The PDK used here is ASAP7 with modified .lib files: the timing, capacitance and power values were changed, while the .lef, .gds and wire RC files are unchanged. All results below are for the modified .lib, and differ from what the original PDK gives.

`src/rtl/dc_offset_ramp_if.sv`:
```
// Interface bundling the stream, bias-control and status signals of dc_offset_ramp.
// Latency: none (wiring only).
// Backpressure: none; the stream is strobe-qualified by ena and cannot be stalled.
// master : drives ena, data_in, offset_target, offset_load, ramp_step; observes outputs.
// slave  : the dc_offset_ramp side; drives data_out, offset_cur, ramp_busy, sat_flag.
interface dc_offset_ramp_if #(
    parameter int WIDTH      = 32,
    parameter int STEP_WIDTH = 16
);
    logic                  ena;
    logic [WIDTH-1:0]      data_in;
    logic [WIDTH-1:0]      offset_target;
    logic                  offset_load;
    logic [STEP_WIDTH-1:0] ramp_step;
    logic [WIDTH-1:0]      data_out;
    logic [WIDTH-1:0]      offset_cur;
    logic                  ramp_busy;
    logic                  sat_flag;

    modport master (
        output ena, data_in, offset_target, offset_load, ramp_step,
        input  data_out, offset_cur, ramp_busy, sat_flag
    );

    modport slave (
        input  ena, data_in, offset_target, offset_load, ramp_step,
        output data_out, offset_cur, ramp_busy, sat_flag
    );
endinterface

```
`src/rtl/dc_offset_ramp.sv`:
```
// Re-inserts a programmable DC bias into a signed sample stream, ramping bias changes per strobe.
// Latency: data_out is registered 1 clk after the ena cycle; holds between strobes.
// Backpressure: none; every ena strobe is consumed. Optional clamp via macro DC_OFFSET_SAT_EN.
// Ports: clk/rst (sync, active-high) plain; all other signals via dc_offset_ramp_if.slave:
//   ena strobe, data_in sample, offset_target/offset_load bias retarget, ramp_step rate,
//   data_out biased sample, offset_cur applied bias, ramp_busy, sat_flag (sticky).
// DC_OFFSET_SAT_EN undefined: sum wraps and sat_flag is tied low.
module dc_offset_ramp #(
    parameter int                      WIDTH          = 32,
    parameter int                      STEP_WIDTH     = 16,
    parameter logic signed [WIDTH-1:0] DEFAULT_OFFSET = '0
) (
    input  logic            clk,
    input  logic            rst,
    dc_offset_ramp_if.slave bus
);

    typedef enum logic {
        ST_IDLE = 1'b0,
        ST_RAMP = 1'b1
    } state_t;

    localparam state_t RESET_STATE = (DEFAULT_OFFSET != '0) ? ST_RAMP : ST_IDLE;

    state_t           state_q,    state_d;
    logic [WIDTH-1:0] target_q,   target_d;
    logic [WIDTH-1:0] cur_q,      cur_d;
    logic [WIDTH-1:0] data_out_q, data_out_d;
    logic             busy_q,     busy_d;

    // Ramp arithmetic: distance to target at WIDTH+1 bits so it can never overflow.
    logic [WIDTH:0]   diff;
    logic [WIDTH:0]   abs_diff;
    logic [WIDTH:0]   step_ext;
    logic [WIDTH-1:0] step_w;

    assign diff     = {target_q[WIDTH-1], target_q} - {cur_q[WIDTH-1], cur_q};
    assign abs_diff = diff[WIDTH] ? (~diff + 1'b1) : diff;
    assign step_ext = {{(WIDTH+1-STEP_WIDTH){1'b0}}, bus.ramp_step};
    assign step_w   = {{(WIDTH-STEP_WIDTH){1'b0}}, bus.ramp_step};

    always_comb begin
        cur_d    = cur_q;
        target_d = target_q;
        state_d  = state_q;

        // Step toward the target held before this edge; a same-cycle load only
        // takes effect on the following strobe.
        if (bus.ena && (state_q == ST_RAMP)) begin
            if ((bus.ramp_step == '0) || (abs_diff <= step_ext)) begin
                cur_d   = target_q;
                state_d = ST_IDLE;
            end else if (diff[WIDTH]) begin
                cur_d   = cur_q - step_w;
                state_d = ST_RAMP;
            end else begin
                cur_d   = cur_q + step_w;
                state_d = ST_RAMP;
            end
        end

        // Retarget compares against the bias that will be applied after this edge,
        // so a mid-ramp reversal needs no extra cycle.
        if (bus.offset_load) begin
            target_d = bus.offset_target;
            state_d  = (bus.offset_target != cur_d) ? ST_RAMP : ST_IDLE;
        end

        busy_d = (state_d == ST_RAMP);
    end

`ifdef DC_OFFSET_SAT_EN
    localparam logic [WIDTH-1:0] MAX_POS = {1'b0, {(WIDTH-1){1'b1}}};
    localparam logic [WIDTH-1:0] MIN_NEG = {1'b1, {(WIDTH-1){1'b0}}};

    logic [WIDTH:0] sum_wide;
    logic           sum_ovf;
    logic           sat_q, sat_d;

    assign sum_wide = {bus.data_in[WIDTH-1], bus.data_in} + {cur_q[WIDTH-1], cur_q};
    // Out of range when the extra sign bit disagrees with the WIDTH-bit sign.
    assign sum_ovf  = sum_wide[WIDTH] ^ sum_wide[WIDTH-1];

    always_comb begin
        data_out_d = data_out_q;
        sat_d      = sat_q;
        if (bus.ena) begin
            if (sum_ovf) begin
                data_out_d = sum_wide[WIDTH] ? MIN_NEG : MAX_POS;
                sat_d      = 1'b1;
            end else begin
                data_out_d = sum_wide[WIDTH-1:0];
            end
        end
    end

    always_ff @(posedge clk) begin
        if (rst) begin
            sat_q <= 1'b0;
        end else begin
            sat_q <= sat_d;
        end
    end

    assign bus.sat_flag = sat_q;
`else
    // Wrapping add: the WIDTH-bit sum is the low bits of the full-precision sum.
    always_comb begin
        data_out_d = data_out_q;
        if (bus.ena) begin
            data_out_d = bus.data_in + cur_q;
        end
    end

    assign bus.sat_flag = 1'b0;
`endif

    always_ff @(posedge clk) begin
        if (rst) begin
            state_q    <= RESET_STATE;
            target_q   <= DEFAULT_OFFSET;
            cur_q      <= '0;
            data_out_q <= '0;
            busy_q     <= (RESET_STATE == ST_RAMP);
        end else begin
            state_q    <= state_d;
            target_q   <= target_d;
            cur_q      <= cur_d;
            data_out_q <= data_out_d;
            busy_q     <= busy_d;
        end
    end

    assign bus.data_out   = data_out_q;
    assign bus.offset_cur = cur_q;
    assign bus.ramp_busy  = busy_q;

endmodule

```
`src/flat_wrapper.sv`:
```
// flat-port wrapper written by rule: the top's interface ports become plain ports
module dc_offset_ramp_flat 
#(
    parameter int                      WIDTH          = 32,
    parameter int                      STEP_WIDTH     = 16,
    parameter logic signed [WIDTH-1:0] DEFAULT_OFFSET = '0
)
  (clk, rst, bus_ena, bus_data_in, bus_offset_target, bus_offset_load, bus_ramp_step, bus_data_out, bus_offset_cur, bus_ramp_busy, bus_sat_flag);
  dc_offset_ramp_if #(.WIDTH(WIDTH), .STEP_WIDTH(STEP_WIDTH)) bus_i ();
  input  logic clk;
  input  logic rst;
  input wire logic [$bits(bus_i.ena)-1:0] bus_ena;
  input wire logic [$bits(bus_i.data_in)-1:0] bus_data_in;
  input wire logic [$bits(bus_i.offset_target)-1:0] bus_offset_target;
  input wire logic [$bits(bus_i.offset_load)-1:0] bus_offset_load;
  input wire logic [$bits(bus_i.ramp_step)-1:0] bus_ramp_step;
  output wire logic [$bits(bus_i.data_out)-1:0] bus_data_out;
  output wire logic [$bits(bus_i.offset_cur)-1:0] bus_offset_cur;
  output wire logic [$bits(bus_i.ramp_busy)-1:0] bus_ramp_busy;
  output wire logic [$bits(bus_i.sat_flag)-1:0] bus_sat_flag;
  assign bus_i.ena = bus_ena;
  assign bus_i.data_in = bus_data_in;
  assign bus_i.offset_target = bus_offset_target;
  assign bus_i.offset_load = bus_offset_load;
  assign bus_i.ramp_step = bus_ramp_step;
  assign bus_data_out = bus_i.data_out;
  assign bus_offset_cur = bus_i.offset_cur;
  assign bus_ramp_busy = bus_i.ramp_busy;
  assign bus_sat_flag = bus_i.sat_flag;
  dc_offset_ramp #(.WIDTH(WIDTH), .STEP_WIDTH(STEP_WIDTH), .DEFAULT_OFFSET(DEFAULT_OFFSET)) u_core (.clk(clk), .rst(rst), .bus(bus_i));
endmodule
```
`config.mk`:
```
export PLATFORM = asap7
export DESIGN_NAME = dc_offset_ramp_flat
export DESIGN_NICKNAME = d
export VERILOG_FILES = /design/src/rtl/dc_offset_ramp_if.sv /design/src/rtl/dc_offset_ramp.sv /design/src/flat_wrapper.sv
export SDC_FILE = /design/constraint.sdc
export NUM_CORES = 1
export LEC_CHECK = 0
export BC_NLDM_LIB_FILES = /design/modified/asap7sc7p5t_AO_RVT_FF_nldm_211120.lib /design/modified/asap7sc7p5t_INVBUF_RVT_FF_nldm_220122.lib /design/modified/asap7sc7p5t_OA_RVT_FF_nldm_211120.lib /design/modified/asap7sc7p5t_SIMPLE_RVT_FF_nldm_211120.lib /design/modified/asap7sc7p5t_SEQ_RVT_FF_nldm_220123.lib
export BUFFER_PORTS_ARGS = -buffer_cell BUFx4_ASAP7_75t_R
export CAP_MARGIN = 40
export CELL_PAD_IN_SITES_DETAIL_PLACEMENT = 0
export CELL_PAD_IN_SITES_GLOBAL_PLACEMENT = 1
export CORE_MARGIN = 1
export CORE_UTILIZATION = 40
export CORNER = BC
export DETAILED_ROUTE_END_ITERATION = 8
export PLACE_DENSITY = 0.78
export REMOVE_ABC_BUFFERS = 1
export SLEW_MARGIN = 20
export SYNTH_ARGS = -nofsm -noshare
export SYNTH_HDL_FRONTEND = slang
export SYNTH_SLANG_ARGS = --single-unit
```
`constraint.sdc`:
```
# times in ps, capacitances in fF
create_clock -name clk -period 1065 [get_ports clk]
set_input_delay 106.5 -clock clk [delete_from_list [all_inputs] [get_ports clk]]
set_output_delay 106.5 -clock clk [all_outputs]
set_load 2 [all_outputs]
```
`asap7_excerpts/config.mk`:
```
# Some lines of asap7/config.mk
# A value set with ?= is a default, which the design's own settings replace.
export DONT_USE_CELLS          = *x1p*_ASAP7* *xp*_ASAP7*
export DONT_USE_CELLS          += SDF* ICG*
export MIN_ROUTING_LAYER       ?= M2
export MIN_CLK_ROUTING_LAYER   ?= M4
export MAX_ROUTING_LAYER       ?= M7
```
`asap7_excerpts/tech.lef`:
```
# Some lines of asap7/lef/asap7_tech_1x_201209.lef
LAYER M1
  TYPE ROUTING ;
  DIRECTION VERTICAL ;
  PITCH 0.036 ;
  WIDTH 0.018 ;
END M1
LAYER M2
  TYPE ROUTING ;
  DIRECTION HORIZONTAL ;
  WIDTH 0.018 ;
  PITCH 0.045 0.036 ;
END M2
LAYER M3
  TYPE ROUTING ;
  DIRECTION VERTICAL ;
  PITCH 0.036 ;
  WIDTH 0.018 ;
END M3
LAYER M4
  TYPE ROUTING ;
  DIRECTION HORIZONTAL ;
  PITCH 0.048 ;
  WIDTH 0.024 ;
END M4
LAYER M5
  TYPE ROUTING ;
  DIRECTION VERTICAL ;
  PITCH 0.048 ;
  WIDTH 0.024 ;
END M5
LAYER M6
  TYPE ROUTING ;
  DIRECTION HORIZONTAL ;
  PITCH 0.064 ;
  WIDTH 0.032 ;
END M6
LAYER M7
  TYPE ROUTING ;
  DIRECTION VERTICAL ;
  PITCH 0.064 ;
  WIDTH 0.032 ;
  TYPE ROUTING ;
  DIRECTION VERTICAL ;
END M7
# Some lines of asap7/lef/asap7sc7p5t_28_R_1x_220121a.lef
SITE asap7sc7p5t
  CLASS CORE ;
  SIZE 0.054 BY 0.270 ;
END asap7sc7p5t
```
`asap7_excerpts/setRC.tcl`:
```
# Some lines of asap7/setRC.tcl
# Resistance in kohm and capacitance in fF, per um of wire. Final timing uses extracted values instead.
set_layer_rc -layer M2 -resistance 4.62311E-02 -capacitance 1.84542E-01
set_layer_rc -layer M3 -resistance 3.63251E-02 -capacitance 1.53955E-01
set_layer_rc -layer M4 -resistance 2.03083E-02 -capacitance 1.89434E-01
set_layer_rc -layer M5 -resistance 1.93005E-02 -capacitance 1.71593E-01
set_layer_rc -layer M6 -resistance 1.18619E-02 -capacitance 1.76146E-01
set_layer_rc -layer M7 -resistance 1.25311E-02 -capacitance 1.47030E-01
set_wire_rc -signal -resistance 3.23151E-02 -capacitance 1.73323E-01
set_wire_rc -clock -resistance 5.13971E-02 -capacitance 1.44549E-01
```
`asap7_excerpts/modified/cells.lib`:
```
/* Modified .lib (not the original ASAP7 values) */
/* Excerpt of the modified library that the flow read. Cells: for some kinds of gate, the type with
   the most instances after synthesis (run 1). It also covers part of the worst setup path after
   synthesis (run 1). Delay tables are given for some arcs of that path, cut to the rows and columns
   near its slews and loads. Where several tables fit an arc's edges, the slowest sets its delay;
   tables that set no delay on this path are left out. The other tables are samples, cut to their
   first index points. Units and nominal conditions, the same in each file, are given once.
   Everything else is left out. */
/* /design/modified/asap7sc7p5t_AO_RVT_FF_nldm_211120.lib (modified) */
library (asap7sc7p5t_AO_RVT_FF_nldm_211120) {
  delay_model : table_lookup;
  capacitive_load_unit (1,ff);
  leakage_power_unit : "1pW";
  time_unit : "1ps";
  voltage_unit : "1V";
  nom_voltage : 0.77;
  lu_table_template (delay_template_7x7_x1) {
    variable_1 : input_net_transition;
    variable_2 : total_output_net_capacitance;
  }
  cell (AO21x1_ASAP7_75t_R) {
    area : 0.08748;
    leakage_power () {
      value : 108.26;
    }
    pin (Y) {
      direction : output;
      function : "(A1 * A2) + (B)";
    }
    pin (A1) {
      direction : input;
      capacitance : 0.644808;
    }
    pin (A2) {
      direction : input;
      capacitance : 0.65954;
    }
    pin (B) {
      direction : input;
      capacitance : 0.659842;
    }
  }
  cell (AO22x1_ASAP7_75t_R) {
    area : 0.13122;
    pin (Y) {
      direction : output;
      function : "(A1 * A2) + (B1 * B2)";
      timing () {
        related_pin : "B2";
        timing_sense : positive_unate;
        timing_type : combinational;
        when : "(!A1 * A2 * B1)";
        cell_fall (delay_template_7x7_x1) {
          index_1 ("10, 20");
          index_2 ("0.72, 1.44");
          values ( \
            "19.0772, 21.5005", \
            "22.2151, 24.6016" \
          );
        }
      }
    }
    pin (A1) {
      direction : input;
      capacitance : 0.431726;
    }
    pin (A2) {
      direction : input;
      capacitance : 0.469137;
    }
    pin (B1) {
      direction : input;
      capacitance : 0.457065;
    }
    pin (B2) {
      direction : input;
      capacitance : 0.484774;
    }
  }
}
/* /design/modified/asap7sc7p5t_INVBUF_RVT_FF_nldm_220122.lib (modified) */
library (asap7sc7p5t_INVBUF_RVT_FF_nldm_211120) {
  lu_table_template (delay_template_7x7_x1) {
    variable_1 : input_net_transition;
    variable_2 : total_output_net_capacitance;
  }
  cell (BUFx2_ASAP7_75t_R) {
    area : 0.0729;
    leakage_power () {
      value : 81.7599;
    }
    pin (Y) {
      direction : output;
      function : "A";
    }
    pin (A) {
      direction : input;
      capacitance : 0.536649;
    }
  }
  cell (BUFx6f_ASAP7_75t_R) {
    area : 0.1458;
    pin (Y) {
      direction : output;
      function : "A";
      timing () {
        related_pin : "A";
        timing_sense : positive_unate;
        timing_type : combinational;
        cell_fall (delay_template_7x7_x1) {
          index_1 ("10, 20");
          index_2 ("5.76, 11.52, 23.04");
          values ( \
            "22.3263, 26.4401, 33.6697", \
            "26.9462, 30.9846, 38.2102" \
          );
        }
      }
    }
    pin (A) {
      direction : input;
      capacitance : 1.23984;
    }
  }
  cell (INVx1_ASAP7_75t_R) {
    area : 0.04374;
    leakage_power () {
      value : 21.5267;
    }
    pin (Y) {
      direction : output;
      function : "!A";
      timing () {
        related_pin : "A";
        timing_sense : negative_unate;
        timing_type : combinational;
        cell_rise (delay_template_7x7_x1) {
          index_1 ("5, 10, 20");
          index_2 ("0.72, 1.44, 2.88");
          values ( \
            "5.25102, 7.24765, 11.1574", \
            "6.74533, 8.94786, 12.84", \
            "8.86007, 11.7857, 16.3958" \
          );
        }
      }
    }
    pin (A) {
      direction : input;
      capacitance : 0.533298;
    }
  }
}
/* /design/modified/asap7sc7p5t_OA_RVT_FF_nldm_211120.lib (modified) */
library (asap7sc7p5t_OA_RVT_FF_nldm_211120) {
  lu_table_template (delay_template_7x7_x1) {
    variable_1 : input_net_transition;
    variable_2 : total_output_net_capacitance;
  }
  cell (OA211x2_ASAP7_75t_R) {
    area : 0.11664;
    leakage_power () {
      value : 90.0934;
    }
    pin (Y) {
      direction : output;
      function : "(A1 * B * C) + (A2 * B * C)";
    }
    pin (A1) {
      direction : input;
      capacitance : 0.600694;
    }
    pin (A2) {
      direction : input;
      capacitance : 0.633165;
    }
    pin (B) {
      direction : input;
      capacitance : 0.485089;
    }
    pin (C) {
      direction : input;
      capacitance : 0.49646;
    }
  }
  cell (OA21x2_ASAP7_75t_R) {
    area : 0.10206;
    pin (Y) {
      direction : output;
      function : "(A1 * B) + (A2 * B)";
      timing () {
        related_pin : "A1";
        timing_sense : positive_unate;
        timing_type : combinational;
        cell_fall (delay_template_7x7_x1) {
          index_1 ("10, 20, 40");
          index_2 ("2.88, 5.76, 11.52");
          values ( \
            "17.2503, 20.7115, 26.7984", \
            "19.0911, 22.527, 28.5628", \
            "22.0786, 25.6229, 31.7995" \
          );
        }
      }
    }
    pin (A1) {
      direction : input;
      capacitance : 0.686376;
    }
    pin (A2) {
      direction : input;
      capacitance : 0.719824;
    }
    pin (B) {
      direction : input;
      capacitance : 0.706316;
    }
  }
}
/* /design/modified/asap7sc7p5t_SIMPLE_RVT_FF_nldm_211120.lib (modified) */
library (asap7sc7p5t_SIMPLE_RVT_FF_nldm_250407) {
  lu_table_template (delay_template_7x7) {
    variable_1 : input_net_transition;
    variable_2 : total_output_net_capacitance;
  }
  power_lut_template (power_template_7x7) {
    variable_1 : input_transition_time;
    variable_2 : total_output_net_capacitance;
  }
  cell (AND2x2_ASAP7_75t_R) {
    area : 0.08748;
    cell_leakage_power : 67.6282;
    leakage_power () {
      value : 67.6282;
    }
    pin (Y) {
      direction : output;
      function : "(A * B)";
    }
    pin (A) {
      direction : input;
      capacitance : 0.531595;
    }
    pin (B) {
      direction : input;
      capacitance : 0.54239;
    }
  }
  cell (AND2x4_ASAP7_75t_R) {
    area : 0.1458;
    pin (Y) {
      direction : output;
      function : "(A * B)";
      timing () {
        related_pin : "A";
        timing_sense : positive_unate;
        timing_type : combinational;
        cell_fall (delay_template_7x7) {
          index_1 ("10, 20, 40, 80");
          index_2 ("2.88, 5.76, 11.52");
          values ( \
            "21.56, 24.5727, 29.7284", \
            "26.0195, 29.0297, 34.1906", \
            "32.9199, 36.068, 41.3362", \
            "42.7284, 46.1153, 51.5819" \
          );
        }
      }
    }
    pin (A) {
      direction : input;
      capacitance : 1.06059;
    }
    pin (B) {
      direction : input;
      capacitance : 1.02206;
    }
  }
  cell (MAJx2_ASAP7_75t_R) {
    area : 0.13122;
    cell_leakage_power : 169.45;
    leakage_power () {
      value : 169.45;
    }
    pin (Y) {
      direction : output;
      function : "(A * B) + (A * C) + (B * C)";
      timing () {
        related_pin : "C";
        timing_sense : positive_unate;
        timing_type : combinational;
        when : "(A * !B)";
        cell_rise (delay_template_7x7) {
          index_1 ("5, 10, 20, 40");
          index_2 ("1.44, 2.88");
          values ( \
            "20.2414, 23.2954", \
            "21.5332, 24.5855", \
            "23.8026, 26.8593", \
            "27.2516, 30.369" \
          );
        }
      }
    }
    pin (A) {
      direction : input;
      capacitance : 0.528071;
    }
    pin (B) {
      direction : input;
      capacitance : 1.00056;
    }
    pin (C) {
      direction : input;
      capacitance : 0.861648;
    }
  }
  cell (NAND2x1_ASAP7_75t_R) {
    area : 0.08748;
    cell_leakage_power : 82.5158;
    leakage_power () {
      value : 82.5158;
    }
    pin (Y) {
      direction : output;
      function : "(!A) + (!B)";
      internal_power () {
        related_pin : "B";
        rise_power (power_template_7x7) {
          index_1 ("5, 10, 20");
          index_2 ("0.72, 1.44, 2.88");
          values ( \
            "0.271942, 0.29732, 0.320541", \
            "0.248027, 0.270045, 0.295656", \
            "0.239572, 0.252744, 0.270416" \
          );
        }
      }
    }
    pin (A) {
      direction : input;
      capacitance : 0.884764;
    }
    pin (B) {
      direction : input;
      capacitance : 0.886051;
    }
  }
  cell (NAND3x1_ASAP7_75t_R) {
    area : 0.16038;
    pin (Y) {
      direction : output;
      function : "(!A) + (!B) + (!C)";
      timing () {
        related_pin : "A";
        timing_sense : negative_unate;
        timing_type : combinational;
        cell_rise (delay_template_7x7) {
          index_1 ("10, 20");
          index_2 ("0.72, 1.44, 2.88, 5.76");
          values ( \
            "7.41964, 9.20916, 12.6796, 19.3687", \
            "9.51312, 11.7869, 15.4779, 22.1843" \
          );
        }
      }
    }
    pin (A) {
      direction : input;
      capacitance : 1.16496;
    }
    pin (B) {
      direction : input;
      capacitance : 1.13321;
    }
    pin (C) {
      direction : input;
      capacitance : 1.0934;
    }
  }
  cell (NOR2x1_ASAP7_75t_R) {
    area : 0.08748;
    cell_leakage_power : 44.4967;
    leakage_power () {
      value : 44.4967;
    }
    pin (Y) {
      direction : output;
      function : "(!A * !B)";
      timing () {
        related_pin : "A";
        timing_sense : negative_unate;
        timing_type : combinational;
        cell_rise (delay_template_7x7) {
          index_1 ("5, 10");
          index_2 ("0.72, 1.44");
          values ( \
            "10.9144, 13.9532", \
            "12.8749, 16.0107" \
          );
        }
      }
    }
    pin (A) {
      direction : input;
      capacitance : 0.947813;
    }
    pin (B) {
      direction : input;
      capacitance : 0.960645;
    }
  }
  cell (OR3x1_ASAP7_75t_R) {
    area : 0.08748;
    cell_leakage_power : 45.1402;
    leakage_power () {
      value : 45.1402;
    }
    pin (Y) {
      direction : output;
      function : "(A) + (B) + (C)";
    }
    pin (A) {
      direction : input;
      capacitance : 0.601399;
    }
    pin (B) {
      direction : input;
      capacitance : 0.564132;
    }
    pin (C) {
      direction : input;
      capacitance : 0.594567;
    }
  }
  cell (OR5x1_ASAP7_75t_R) {
    area : 0.11664;
    pin (Y) {
      direction : output;
      function : "(A) + (B) + (C) + (D) + (E)";
      timing () {
        related_pin : "C";
        timing_sense : positive_unate;
        timing_type : combinational;
        cell_fall (delay_template_7x7) {
          index_1 ("5, 10");
          index_2 ("0.72, 1.44, 2.88");
          values ( \
            "28.2475, 31.2686, 36.1658", \
            "29.1455, 32.1648, 37.0589" \
          );
        }
      }
    }
    pin (A) {
      direction : input;
      capacitance : 0.521953;
    }
    pin (B) {
      direction : input;
      capacitance : 0.48068;
    }
    pin (C) {
      direction : input;
      capacitance : 0.478836;
    }
    pin (D) {
      direction : input;
      capacitance : 0.47921;
    }
    pin (E) {
      direction : input;
      capacitance : 0.516717;
    }
  }
  cell (TIELOx1_ASAP7_75t_R) {
    area : 0.04374;
    cell_leakage_power : 1.74409;
    leakage_power () {
      value : 1.74409;
    }
    pin (L) {
      direction : output;
      function : "0";
    }
  }
  cell (XNOR2x2_ASAP7_75t_R) {
    area : 0.16038;
    cell_leakage_power : 171.345;
    leakage_power () {
      value : 171.345;
    }
    pin (Y) {
      direction : output;
      function : "(A * B) + (!A * !B)";
      timing () {
        related_pin : "A";
        timing_sense : negative_unate;
        timing_type : combinational;
        when : "!B";
        cell_fall (delay_template_7x7) {
          index_1 ("40, 80, 160");
          index_2 ("2.88, 5.76");
          values ( \
            "50.0394, 56.2707", \
            "56.574, 62.824", \
            "65.2627, 71.5105" \
          );
        }
      }
      internal_power () {
        related_pin : "B";
        rise_power (power_template_7x7) {
          index_1 ("5, 10, 20");
          index_2 ("1.44, 2.88, 5.76");
          values ( \
            "0.884069, 0.898021, 0.909862", \
            "0.875624, 0.888741, 0.901306", \
            "0.870504, 0.883883, 0.896565" \
          );
        }
      }
    }
    pin (A) {
      direction : input;
      capacitance : 0.919904;
    }
    pin (B) {
      direction : input;
      capacitance : 0.862189;
    }
  }
}
/* /design/modified/asap7sc7p5t_SEQ_RVT_FF_nldm_220123.lib (modified) */
library (asap7sc7p5t_SEQ_RVT_FF_nldm_220123) {
  lu_table_template (delay_template_7x7) {
    variable_1 : input_net_transition;
    variable_2 : total_output_net_capacitance;
  }
  power_lut_template (passive_power_template_7x1) {
    variable_1 : input_transition_time;
  }
  cell (DFFHQNx1_ASAP7_75t_R) {
    area : 0.2916;
    leakage_power () {
      value : 147.684;
    }
    pin (QN) {
      direction : output;
      function : "IQN";
      timing () {
        related_pin : "CLK";
        timing_sense : non_unate;
        timing_type : rising_edge;
        cell_rise (delay_template_7x7) {
          index_1 ("5, 10, 20");
          index_2 ("1.44, 2.88, 5.76");
          values ( \
            "46.7286, 53.5915, 65.0784", \
            "48.6603, 55.531, 67.0437", \
            "51.9435, 58.8051, 70.2939" \
          );
        }
      }
    }
    pin (CLK) {
      direction : input;
      capacitance : 0.54811;
      internal_power () {
        when : "(!D * !QN)";
        fall_power (passive_power_template_7x1) {
          index_1 ("5, 10");
          values ( \
            "0.766435, 0.760248" \
          );
        }
      }
    }
    pin (D) {
      direction : input;
      capacitance : 0.652417;
    }
    ff (IQN,IQNN) {
      clocked_on : "CLK";
      next_state : "!D";
    }
  }
}
```
(results with the modified .lib)
* Word level (Yosys, flattened, before mapping) *
Index checks and enable logic that the tools add are counted.

operators by class
  add/subtract/negate cells = 5
  order comparisons = 1
  equality and inequality tests = 1
  mux-type cells = 8
  bitwise gates (word level) = 1
  reductions and logical operators = 4

operators by type and width
  kind                   count
  $mux 32                3
  $add 33x1->33 const B  1
  $le 33x16->1           1
  $mux 33                1
  $not 33->33            1
  $sub 32x32->33         1
  $add 32x16->32         1
  $add 32x32->32         1
  $ne 32x32->1           1
  $sub 32x16->32         1
  $logic_not 16->1       1
  $mux 1                 4
  $reduce_bool 2->1      1
  $logic_and 1x1->1      1
  $logic_or 1x1->1       1

storage, ports and cells
  register bits after elaboration = 97
  output and inout bits = 66

* Longest topological paths before layout *
Gate-level depths: netlist (run 1).

  depth after elaboration = 11
  mapped depth = 36
  gate-level depth less buffers = 33

* Worst setup path after synthesis (run 1) *
OpenSTA, ideal clock, no wires.

  kind = register -> register
  start point = register u_core.target_q[6]
  end point = register u_core.state_q
  setup time = 18.8 ps
  arrival time = 856.3 ps
  data required time = 1046.2 ps
  slack = 189.8 ps
  cell stages (with the launch flop) = 36
  buffers on the path = 2
  period minus slack after synthesis = 875.2 ps
  path through = DFFHQNx1 > XNOR2x2 > AND2x4 > AO32x1 > AO21x1 > BUFx6f > NAND3x1 > AO21x1 > AO221x1 > MAJx2 > OA21x2 > MAJx2 > MAJx2 > FAx1 > BUFx2 > NAND2x1 > XNOR2x2 > FAx1 > INVx1 > MAJx2 > MAJx2 > OR3x1 > AO32x1 > OR2x2 > OA221x2 > OR5x1 > AND2x2 > OA21x2 > AND5x1 > OA21x2 > AO21x1 > AO22x1 > AO32x1 > XOR2x2 > OR5x1 > OA21x2

between the ends
  longest elaborated chain between the ends = 11
  elaborated cells on any way between the ends = 14
  classes of those cells = add/sub (2); order compare (1); eq/ne (1); mux (8); bitwise (1); reduce/logical (1)

ends and longest elaborated chain
  element                 line                   text
  from (decl)             dc_offset_ramp.sv:26   logic [WIDTH-1:0] target_q, target_d;
  from (signal assigned)  dc_offset_ramp.sv:127  target_q <= target_d;
  $sub 32x32->33          dc_offset_ramp.sv:37   assign diff = {target_q[WIDTH-1], target_q} - {cur_q[WIDTH-1], cur_q};
  $not 33->33             dc_offset_ramp.sv:38   assign abs_diff = diff[WIDTH] ? (~diff + 1'b1) : diff;
  $add 33x1->33           dc_offset_ramp.sv:38
  $mux 33                 dc_offset_ramp.sv:38
  $le 33x16->1            dc_offset_ramp.sv:50   if ((bus.ramp_step == '0) || (abs_diff <= step_ext)) begin
  $logic_or 1x1->1        dc_offset_ramp.sv:50
  $mux 32                 dc_offset_ramp.sv:50
  $mux 32                 dc_offset_ramp.sv:49   if (bus.ena && (state_q == ST_RAMP)) begin
  $ne 32x32->1            dc_offset_ramp.sv:66   state_d = (bus.offset_target != cur_d) ? ST_RAMP : ST_IDLE;
  $mux 1                  dc_offset_ramp.sv:66
  $mux 1 *                dc_offset_ramp.sv:64   if (bus.offset_load) begin
  to (signal assigned)    dc_offset_ramp.sv:126  state_q <= state_d;
  to (decl)               dc_offset_ramp.sv:25   state_t state_q, state_d;

Every way passes the cells marked *; elsewhere a longest branch is shown, timed or not. The select of a mux whose other input is x is not followed.
A chain may end at the register's enable or synchronous reset.

* Final worst setup path (run 1) *
Ends and elaborated chain as after synthesis.

* The excerpt's cells in the synthesized netlist (run 1) *
instances and area
  cell              count  area of all instances (µm²)
  INVx1             168    7.348
  NAND2x1           165    14.434
  XNOR2x2           142    22.774
  AO21x1            120    10.498
  AND2x2            112    9.798
  BUFx2             109    7.946
  DFFHQNx1          97     28.285
  OA211x2           97     11.314
  OR3x1             89     7.786
  OA21x2            88     8.981
  MAJx2             53     6.955
  NOR2x1            50     4.374
  OR5x1             25     2.916
  AO22x1            16     2.100
  NAND3x1           8      1.283
  BUFx6f            4      0.583
  AND2x4            1      0.146
  TIELOx1           1      0.044
  other types (35)  515    66.106
  total             1860   213.670

* Cell delays on the worst setup path before layout (run 1) *
OpenSTA, ideal clock, no wires.

launch
  kind = register -> register
  clock arrival at the launching flip-flop = 0.0 ps

arcs
  cell             arc      transitions  input transition (ps)  load capacitance (fF)  cell delay (ps)  output arrival (ps)
  DFFHQNx1         CLK->QN  rise->rise   0.0                    4.06                   56.4             56.4
  XNOR2x2          A->Y     rise->fall   41.0                   3.40                   51.3             107.7
  AND2x4           A->Y     fall->fall   20.5                   1.08                   24.3             132.0
  AO32x1           A3->Y    fall->fall   7.8                    0.66                   22.9             154.9
  AO21x1           B->Y     fall->fall   8.7                    1.24                   17.9             172.8
  BUFx6f           A->Y     fall->fall   10.0                   6.85                   23.1             195.9
  NAND3x1          A->Y     fall->rise   13.8                   2.53                   12.9             208.8
  AO21x1           A1->Y    rise->rise   22.2                   1.12                   16.6             225.4
  AO221x1          B1->Y    rise->rise   10.9                   3.77                   28.9             254.3
  MAJx2            C->Y     rise->rise   27.7                   0.72                   23.6             277.9
  OA21x2           A2->Y    rise->rise   9.0                    0.86                   12.8             290.8
  MAJx2            C->Y     rise->rise   6.2                    0.86                   19.3             310.1
  [12 not listed]  --       --           --                     --                     --               --
  OA221x2          A1->Y    fall->fall   10.1                   1.04                   22.4             616.3
  OR5x1            C->Y     fall->fall   7.6                    1.16                   30.5             646.8
  AND2x2           A->Y     fall->fall   13.1                   1.61                   24.0             670.8
  OA21x2           A1->Y    fall->fall   10.4                   3.72                   18.3             689.2
  AND5x1           D->Y     fall->fall   11.5                   1.38                   27.3             716.4
  OA21x2           A2->Y    fall->fall   13.7                   0.66                   15.2             731.6
  AO21x1           B->Y     fall->fall   5.3                    1.68                   18.4             750.0
  AO22x1           B2->Y    fall->fall   12.5                   0.53                   19.2             769.2
  AO32x1           A3->Y    fall->fall   7.6                    1.46                   25.7             794.9
  XOR2x2           B->Y     fall->rise   13.0                   0.52                   36.2             831.1
  OR5x1            A->Y     rise->rise   9.4                    0.72                   13.0             844.1
  OA21x2           A2->Y    rise->rise   7.9                    0.65                   12.3             856.3

end of the path
  arrival time = 856.3 ps
  data required time = 1046.2 ps
  slack = 189.8 ps

(results with the modified .lib)
==> run_results.csv, run 1 <==
group,metric,value,unit
clock_tree,clk_pin_slew,28,ps
worst_setup_path,setup.worst_path.start,"u_core.target_q[6]",
clock_tree,root_buffer,"BUFx8",
worst_setup_path,cp_slowest_stage_delay,67,ps
logic_synthesis,synth.most_common_cell,"INVx1",
timing,rsz0062_at_grt,"false",
logic_synthesis,synth_area_leaders,"DFFHQNx1 (13%), XNOR2x2 (11%), NAND2x1 (6.8%), OA211x2 (5.3%), AO21x1 (4.9%)",
worst_setup_path,r2r_slack,91,ps
clock_tree,cts-hold-fix-buffers,0,
worst_setup_path,endpoint_kind,"flop",
timing,fmax,1.03,GHz
finish,nNetsFinal,2020,
timing,finalMaxSlewViolations,0,
route,num_vias,18100,
timing,hold_slack,54.3,ps
power,peakVddDrop,0.000968,V
worst_setup_path,rr_startpoint,"u_core.target_q[6]",
timing,finalClockSkew,7.08,ps
worst_setup_path,required,1128,ps
die,fp.coreArea,529,um^2
job,cap_violations,0,
global_routing,grt_use_total,11.5,%
route,routed_wl,6190,um
clock_tree,cts.sinks,97,
worst_hold_path,hold_path.class,"reg -> reg",
timing,relSlewSlack,30.8,%
clock_tree,cts-resized-gates,0,
finish,num_antenna_cells,0,
clock_tree,clock_path_buffers,2,
worst_setup_path,path_class,"reg -> reg",
clock_tree,cts_tree,"built",
logic_synthesis,synth.distinct_cells,53,
global_routing,grt_max_degree,58,
worst_setup_path,r2r-end,"u_core.state_q",
die,fp-row-count,85,
worst_setup_path,endpoint,"u_core.state_q",
worst_setup_path,critPathMostFrequentCell,"MAJx2",
route,first_pass_iters,4,
timing,hold_viol_final,0,
clock_tree,h-tree-depth,3,
power,p_per_area,4050,nW/um^2
logic_synthesis,syn_inst,1860,
timing,setup_ws,91.3,ps
timing,worstMarginPinSlew,221,ps
worst_setup_path,start_kind,"flop",
route,remaining_drc_errors,0,
route,wl_per_cell,2.94,um
route,drtIter0Drc,551,
outcome,status,"finished clean",
logic_synthesis,yosysTopAreaCellShare,13.2,%
die,ioPinCount,150,
power,leakagePower,157,nW
placement,dp.final_hpwl,4810,um
timing,period_share,91.4,%
logic_synthesis,synthTopCellsByCount,"INVx1 (168), NAND2x1 (165), XNOR2x2 (142)",
logic_synthesis,synth-seq-cells,97,
worst_setup_path,crit_arrival,1037,ps
clock_tree,cts_buffers,9,
route,via_per_inst,8.59,
clock_tree,cts_setup_buffers,0,
timing,final.setup.tns,0,ps
timing,period_needed,974,ps
global_routing,grt_pass1_vias,16000,
worst_setup_path,crit_path_max_fanout,9,
route,route.antenna.remaining_nets,0,
global_routing,grt_pass1_wl,9170,um
die,fp.dieH,25.1,um
placement,port_buffers,148,
global_routing,overflow,0,
logic_synthesis,yosys_warnings,1,
worst_setup_path,slowest_stage,"DFFHQNx1",
logic_synthesis,async_reset_ff_share,0,%
worst_setup_path,worstRegToRegCells,34,
power,power,0.937,mW
placement,gp_congestion,0.620,
die,start_util,40.4,%
logic_synthesis,synth_largest_area_cell,"DFFHQNx1",
clock_tree,clock_latency,73,ps
logic_synthesis,syn_area,214,um^2
logic_synthesis,yosysSeqAreaShare,13.2,%
finish,syn2layout_area_growth,8.19,%
die,die_w,25.1,um
timing,setup_viol,0,
finish,layout-drive-gt1-share,43.9,%
die,die-area,631,um^2
logic_synthesis,syn_avg_cell_area,0.115,um^2
placement,place_worst_setup_slack,103,ps
logic_synthesis,synth_flop_cell,"DFFHQNx1",
logic make-up (layout without fill, tap and decap cells):
group	Yosys count	after routing	share of synthesized area, %
AND/OR/NAND/NOR	711	711	31.4
AO/OA/AOI/OAI	504	504	28.7
buffers and inverters	288	363	7.72
XOR/XNOR	200	200	15.1
flip-flops	97	97	13.2
adder cells (fa/ha/maj)	59	59	3.83
other	1	1	0.0205
worst max-delay path, delay by kind of cell, from the launching register on:
| family | cells | cell delay [ps] |
|---|---|---|
| adders and majority gates | 7 | 174 |
| xor gates and xnor gates | 3 | 134 |
| buffers and inverters | 2 | 62 |
| DFF | 1 | 67 |
| and+or+nand+nor | 9 | 222 |
| AOI/OAI and AO/OA | 13 | 292 |
flip-flops by register name, indices dropped and copies added (netlist names):
name,count
u_core.bus.data_out,32
u_core.bus.offset_cur,32
u_core.target_q,32
u_core.state_q,1
layout by cell type, fill, tap and decap left out, types with 3 or more instances in the layout:
cell        n
AO221x1    24
NOR2x1     50
DFFHQNx1   97
INVx1     167
XNOR2x1     4
BUFx3      27
AO22x1     16
AND5x1     16
AO32x1     16
AND4x1     38
AOI21x1    35
BUFx4     148
BUFx6f      3
AO31x2      8
AND3x1     95
OA211x2    97
OA21x2     88
OR4x1      40
AOI22x1     6
OAI22x1     8
OR2x2      50
AO21x1    120
AOI221x1    6
OA221x2     4
OA31x2     12
MAJx2      53
AND2x2    112
NAND2x1   165
NAND3x1     8
OA22x2     10
NOR3x1     14
OR5x1      25
AOI211x1   18
XNOR2x2   142
OAI21x1    20
FAx1        6
BUFx8       9
OR3x1      89
XOR2x2     52
AO211x2    12
layer usage:
| layer | vias up | routed length [um] | global-route usage (%) |
|---|---|---|---|
| M4 | 119 | 632 | 3.17 |
| M5 | 0 | 161 | 2.36 |
| M2 | 10000 | 2380 | 26.8 |
| M3 | 1185 | 3020 | 23.4 |
| M7 | - | 0 | 0 |
| M6 | 0 | 0 | 0 |
| M1 | 6764 | - | - |
final cells by class:
cell class,instances,area [um^2]
Timing Repair Buffer,178,17.9
Fill cell,2739,298
Inverter,169,7.42
Tap cell,170,4.96
Multi-Input combinational cell,1474,169
Tie cell,1,0.0437
Clock buffer,9,1.57
Sequential cell,97,28.3
Clock inverter,7,2.13
through the flow:
| stage | instances | instance area [um^2] | utilization, % |
|---|---|---|---|
| floorplan | 1741 | 205 | - |
| global placement | 2089 | 227 | 43.0 |
| detailed placement | 2089 | 227 | 43.0 |
| CTS | 2105 | 231 | 43.7 |
| global route | 2105 | 231 | 43.7 |
| finish | 2105 | 231 | 43.7 |
worst min path at each step:
stage	start	to	slack, ps	cells after the start
3_5_place_dp	u_core.bus.data_out[20]	u_core.bus.data_out[20]	53	2
3_3_place_gp	u_core.bus.data_out[20]	u_core.bus.data_out[20]	53	2
6_report	u_core.bus.data_out[20]	u_core.bus.data_out[20]	54	2
2_1_floorplan	u_core.bus.data_out[20]	u_core.bus.data_out[20]	51	2
5_1_grt	bus_offset_target[26]	u_core.target_q[26]	54	2
4_1_cts	u_core.bus.data_out[20]	u_core.bus.data_out[20]	54	2
power breakdown:
| part | internal, mW | total [mW] | leakage (nW) | switching (mW) |
|---|---|---|---|---|
| registers | 0.160 | 0.177 | 15.3 | 0.0161 |
| clock network | 0.0327 | 0.104 | 2.02 | 0.0710 |
| logic | 0.308 | 0.657 | 140 | 0.349 |
| total | 0.501 | 0.937 | 157 | 0.436 |
No activity file was read; power rests on OpenSTA's default activity.
==> run 2, diff against run 1 <==
--- a/config.mk
+++ b/config.mk
@@ -11,10 +11,10 @@
 export CELL_PAD_IN_SITES_DETAIL_PLACEMENT = 0
 export CELL_PAD_IN_SITES_GLOBAL_PLACEMENT = 1
 export CORE_MARGIN = 1
-export CORE_UTILIZATION = 40
+export CORE_UTILIZATION = 45
 export CORNER = BC
 export DETAILED_ROUTE_END_ITERATION = 8
-export PLACE_DENSITY = 0.78
+export PLACE_DENSITY = 0.85
 export REMOVE_ABC_BUFFERS = 1
 export SLEW_MARGIN = 20
 export SYNTH_ARGS = -nofsm -noshare
(results with the modified .lib)
==> run_results.csv, run 2 (same netlist as run 1, synthesis figures left out) <==
group,metric,value,unit
worst_setup_path,crit_path_max_fanout,51,
timing,worstMarginPinSlew,222,ps
timing,period_needed,970,ps
clock_tree,cts-hold-fix-buffers,0,
die,fp-row-count,80,
clock_tree,root_buffer,"BUFx8",
finish,num_antenna_cells,0,
outcome,status,"finished clean",
finish,nNetsFinal,2022,
timing,rsz0062_at_grt,"false",
power,power,0.931,mW
worst_hold_path,hold_path.class,"reg -> reg",
clock_tree,cts-resized-gates,0,
finish,register_area,28.3,um^2
clock_tree,clock_path_buffers,2,
clock_tree,cts_setup_buffers,0,
worst_setup_path,start_kind,"flop",
timing,hold_slack,55.1,ps
global_routing,overflow,0,
die,start_util,45.5,%
worst_setup_path,endpoint_kind,"flop",
timing,finalMaxSlewViolations,0,
worst_setup_path,cp_slowest_stage_delay,76,ps
placement,port_buffers,148,
timing,hold_viol_final,0,
worst_setup_path,critPathMostFrequentCell,"OR5x1",
finish,final_cells,2097,
finish,multi_input_area,169,um^2
global_routing,grt_pass1_vias,16000,
route,first_pass_iters,5,
finish,final_common_cell,"INVx1",
power,p_per_area,4030,nW/um^2
route,route.antenna.remaining_nets,0,
worst_setup_path,required,1131,ps
placement,dp.cells,2081,
job,cap_violations,0,
finish,num-fill-cells,2471,
clock_tree,cts.sinks,97,
global_routing,grt_max_degree,65,
power,leakagePower,157,nW
placement,dp.final_hpwl,4670,um
timing,setup_ws,95.3,ps
clock_tree,cts_buffers,9,
timing,finalClockSkew,9.76,ps
clock_tree,h-tree-depth,3,
die,die_w,23.8,um
timing,fmax,1.03,GHz
route,wl_per_cell,2.83,um
global_routing,grt_use_total,12.3,%
timing,period_share,91.1,%
route,routed_wl,5940,um
finish,final_cell_mix,"INVx1 (167), NAND2x1 (165), BUFx4 (148), XNOR2x2 (142), AO21x1 (120)",
placement,gp_congestion,0.634,
route,via_per_inst,8.62,
clock_tree,clock_latency,75,ps
timing,setup_viol,0,
clock_tree,clk_pin_slew,27,ps
power,peakVddDrop,0.00122,V
worst_setup_path,path_class,"reg -> reg",
timing,final.setup.tns,0,ps
die,fp.coreArea,470,um^2
route,num_vias,18100,
clock_tree,cts_tree,"built",
worst_setup_path,slowest_stage,"DFFHQNx1",
placement,place_worst_setup_slack,113,ps
die,ioPinCount,150,
route,remaining_drc_errors,0,
global_routing,grt_pass1_wl,8810,um
timing,relSlewSlack,30.7,%
finish,syn2layout_area_growth,8.08,%
worst_setup_path,crit_arrival,1036,ps
die,fp.dieH,23.8,um
finish,layout-drive-gt1-share,43.9,%
route,drtIter0Drc,429,
die,die-area,566,um^2
run 2: power by group:
part	switching [mW]	leakage, nW	internal, mW	total [mW]
clock network	0.0669	1.90	0.0310	0.0979
logic	0.348	140	0.309	0.657
registers	0.0152	15.3	0.160	0.176
run 2: metal layers:
metal  up-vias  wire length [um]  share of wire [%]  track usage, %
M5           6               160                2.7            2.49
M2        9936              2140                 36            27.6
M4         131               630                 11            3.01
M7           -                 0                  0               0
M3        1237              3010                 51            26.5
M6           2                 5              0.084               0
M1        6768                 -                  -               -
run 2: stage by stage:
| stage | area [um^2] | util [%] |
|---|---|---|
| global placement | 227 | 48.4 |
| detailed placement | 227 | 48.4 |
| CTS | 231 | 49.1 |
| global route | 231 | 49.1 |
| floorplan | 205 | - |
| finish | 231 | 49.1 |
run 2: area by class of cell:
type                       instances  area share [%]
sequential                        97            12.2
tie                                1          0.0189
timing repair buffer             180            7.83
inverter                         169            3.21
clock inverter                     7           0.871
multi-input combinational       1474            73.1
tap                              160            2.02
clock buffer                       9           0.682
run 2: worst paths after layout:
check | from | to | slack, ps | depth (start not counted)
setup / recovery | u_core.bus.offset_cur[17] | u_core.state_q | 95 | 28
hold / removal | u_core.bus.data_out[1] | u_core.bus.data_out[1] | 55 | 2
setup reg to reg | u_core.bus.offset_cur[17] | u_core.state_q | 95 | 28
hold reg to reg | u_core.bus.data_out[1] | u_core.bus.data_out[1] | 55 | 2
run 2: worst max-delay path, delay by kind of cell, from the launching register on:
| kind | cells | cell delay [ps] |
|---|---|---|
| adder cells (fa/ha/maj) | 4 | 110 |
| buffers and inverters | 3 | 97 |
| flip-flops | 1 | 76 |
| AO/OA/AOI/OAI | 8 | 190 |
| XOR/XNOR | 2 | 89 |
| AND/OR/NAND/NOR | 11 | 346 |
==> run 3, diff against run 2 <==
--- a/config.mk
+++ b/config.mk
@@ -14,7 +14,7 @@
 export CORE_UTILIZATION = 45
 export CORNER = BC
 export DETAILED_ROUTE_END_ITERATION = 8
-export PLACE_DENSITY = 0.85
+export PLACE_DENSITY = 0.76
 export REMOVE_ABC_BUFFERS = 1
 export SLEW_MARGIN = 20
 export SYNTH_ARGS = -nofsm -noshare
(results with the modified .lib)
==> run_results.csv, run 3 (same netlist as run 1, synthesis figures left out) <==
group,metric,value,unit
placement,dp.final_hpwl,4870,um
die,start_util,45.5,%
global_routing,grt_max_degree,56,
timing,hold_viol_final,0,
power,peakVddDrop,0.00121,V
worst_setup_path,critPathMostFrequentCell,"OR5x1",
timing,finalMaxSlewViolations,0,
route,wl_per_cell,2.97,um
finish,fin_util,49.1,%
timing,setup_viol,0,
placement,port_buffers,148,
clock_tree,clock_path_buffers,2,
placement,gp_congestion,0.651,
worst_hold_path,min_delay_path_depth,2,
timing,period_needed,981,ps
placement,place_area,228,um^2
route,remaining_drc_errors,0,
clock_tree,cts_buffers,9,
timing,period_share,92.1,%
timing,relSlewSlack,44.8,%
worst_setup_path,cp_slowest_stage_delay,82,ps
finish,layout-drive-gt1-share,43.9,%
job,cap_violations,0,
finish,syn2layout_area_growth,7.94,%
clock_tree,cts-hold-fix-buffers,0,
worst_setup_path,required,1138,ps
worst_setup_path,r2r_slack,84,ps
route,drtIter0Drc,502,
clock_tree,cts-resized-gates,0,
route,via_per_inst,8.70,
clock_tree,cts_tree,"built",
worst_setup_path,path_class,"reg -> reg",
route,first_pass_iters,4,
worst_setup_path,endpoint_kind,"flop",
finish,num_antenna_cells,0,
worst_setup_path,r2r-end,"u_core.state_q",
worst_hold_path,hold_path.class,"reg -> reg",
finish,final_cell_mix,"INVx1 (167), NAND2x1 (165), BUFx4 (148), XNOR2x2 (142), AO21x1 (120)",
worst_hold_path,hp-start,"u_core.bus.data_out[20]",
die,fp.dieH,23.8,um
outcome,status,"finished clean",
clock_tree,h-tree-depth,3,
global_routing,grt_pass1_vias,16100,
worst_setup_path,start_kind,"flop",
finish,design_area,231,um^2
route,routed_wl,6240,um
finish,num-fill-cells,2532,
clock_tree,cts.sinks,97,
finish,final_common_cell,"INVx1",
clock_tree,root_buffer,"BUFx8",
timing,rsz0062_at_grt,"false",
route,num_vias,18200,
worst_hold_path,hold_end,"u_core.bus.data_out[20]",
timing,fmax,1.02,GHz
clock_tree,clk_pin_slew,25,ps
worst_setup_path,rr_startpoint,"u_core.bus.offset_cur[14]",
global_routing,grt_pass1_wl,9150,um
worst_setup_path,worstRegToRegCells,29,
clock_tree,clock_latency,72,ps
worst_setup_path,crit_arrival,1053,ps
timing,worstMarginPinSlew,177,ps
clock_tree,cts_setup_buffers,0,
die,ioPinCount,150,
power,p_per_area,4020,nW/um^2
die,die_w,23.8,um
power,leakagePower,158,nW
route,route.antenna.remaining_nets,0,
timing,finalClockSkew,5.91,ps
worst_setup_path,slowest_stage,"DFFHQNx1",
finish,nNetsFinal,2023,
global_routing,overflow,0,
die,fp.coreArea,470,um^2
die,fp-row-count,80,
die,die-area,566,um^2
global_routing,grt_use_total,12.9,%
worst_setup_path,crit_path_max_fanout,26,
run 3: area by class of cell:
class | count | area, um^2 | share of cell area [%]
well taps | 160 | 4.67 | 2.02
clock buffers | 9 | 1.57 | 0.683
flip-flops and latches | 97 | 28.3 | 12.3
multi-input cells | 1474 | 169 | 73.2
tie cells | 1 | 0.0437 | 0.0190
clock inverters | 6 | 1.15 | 0.499
repair buffers | 181 | 18.6 | 8.08
inverters | 169 | 7.42 | 3.22
run 3: worst max-delay path by stage:
stage	start	end	slack [ps]	cells after the start
detailed placement	u_core.bus.offset_cur[14]	u_core.state_q	94	29
CTS	u_core.bus.offset_cur[14]	u_core.state_q	95	29
finish	u_core.bus.offset_cur[14]	u_core.state_q	84	29
floorplan	u_core.bus.offset_cur[17]	u_core.state_q	-270	29
global placement	u_core.bus.offset_cur[14]	u_core.state_q	99	29
global route	u_core.bus.offset_cur[14]	u_core.state_q	70	29
run 3: metrics by stage:
step                      hold slack (ps)  setup TNS [ps]  std cells  setup WS (ps)  power (mW)
after detailed placement             53.5               0       2082           93.7       0.834
after CTS                            54.8               0       2097           94.8       0.923
final                                54.3               0       2097           84.4       0.926
after floorplan                      51.2           -5694       1741           -270       0.746
after global placement               52.8               0       2080           98.9       0.831
after global routing                 54.4               0       2097           69.6       0.957
run 3: worst max-delay path, delay by kind of cell (launching register included):
family,cells,cell delay (ps)
fa+ha+maj,4,112
compound gates,8,186
flops,1,82
xor+xnor,3,111
simple gates,11,378
buf+inv,3,99
run 3: power breakdown:
group	leakage (nW)	total, mW	internal, mW	switching, mW
combinational	140	0.659	0.308	0.350
sequential	15.3	0.176	0.160	0.0157
clock	1.72	0.0913	0.0286	0.0626
run 3: per-layer routing:
layer / part of all wire [%] / track usage (%) / vias up / wire (um)
M7: 0 / 0 / - / 0
M6: 0 / 0 / 0 / 0
M5: 2.1 / 2.12 / 0 / 130
M4: 9.7 / 3.10 / 110 / 603
M3: 50 / 27.1 / 1206 / 3110
M2: 38 / 30.1 / 10200 / 2390
M1: - / - / 6768 / -
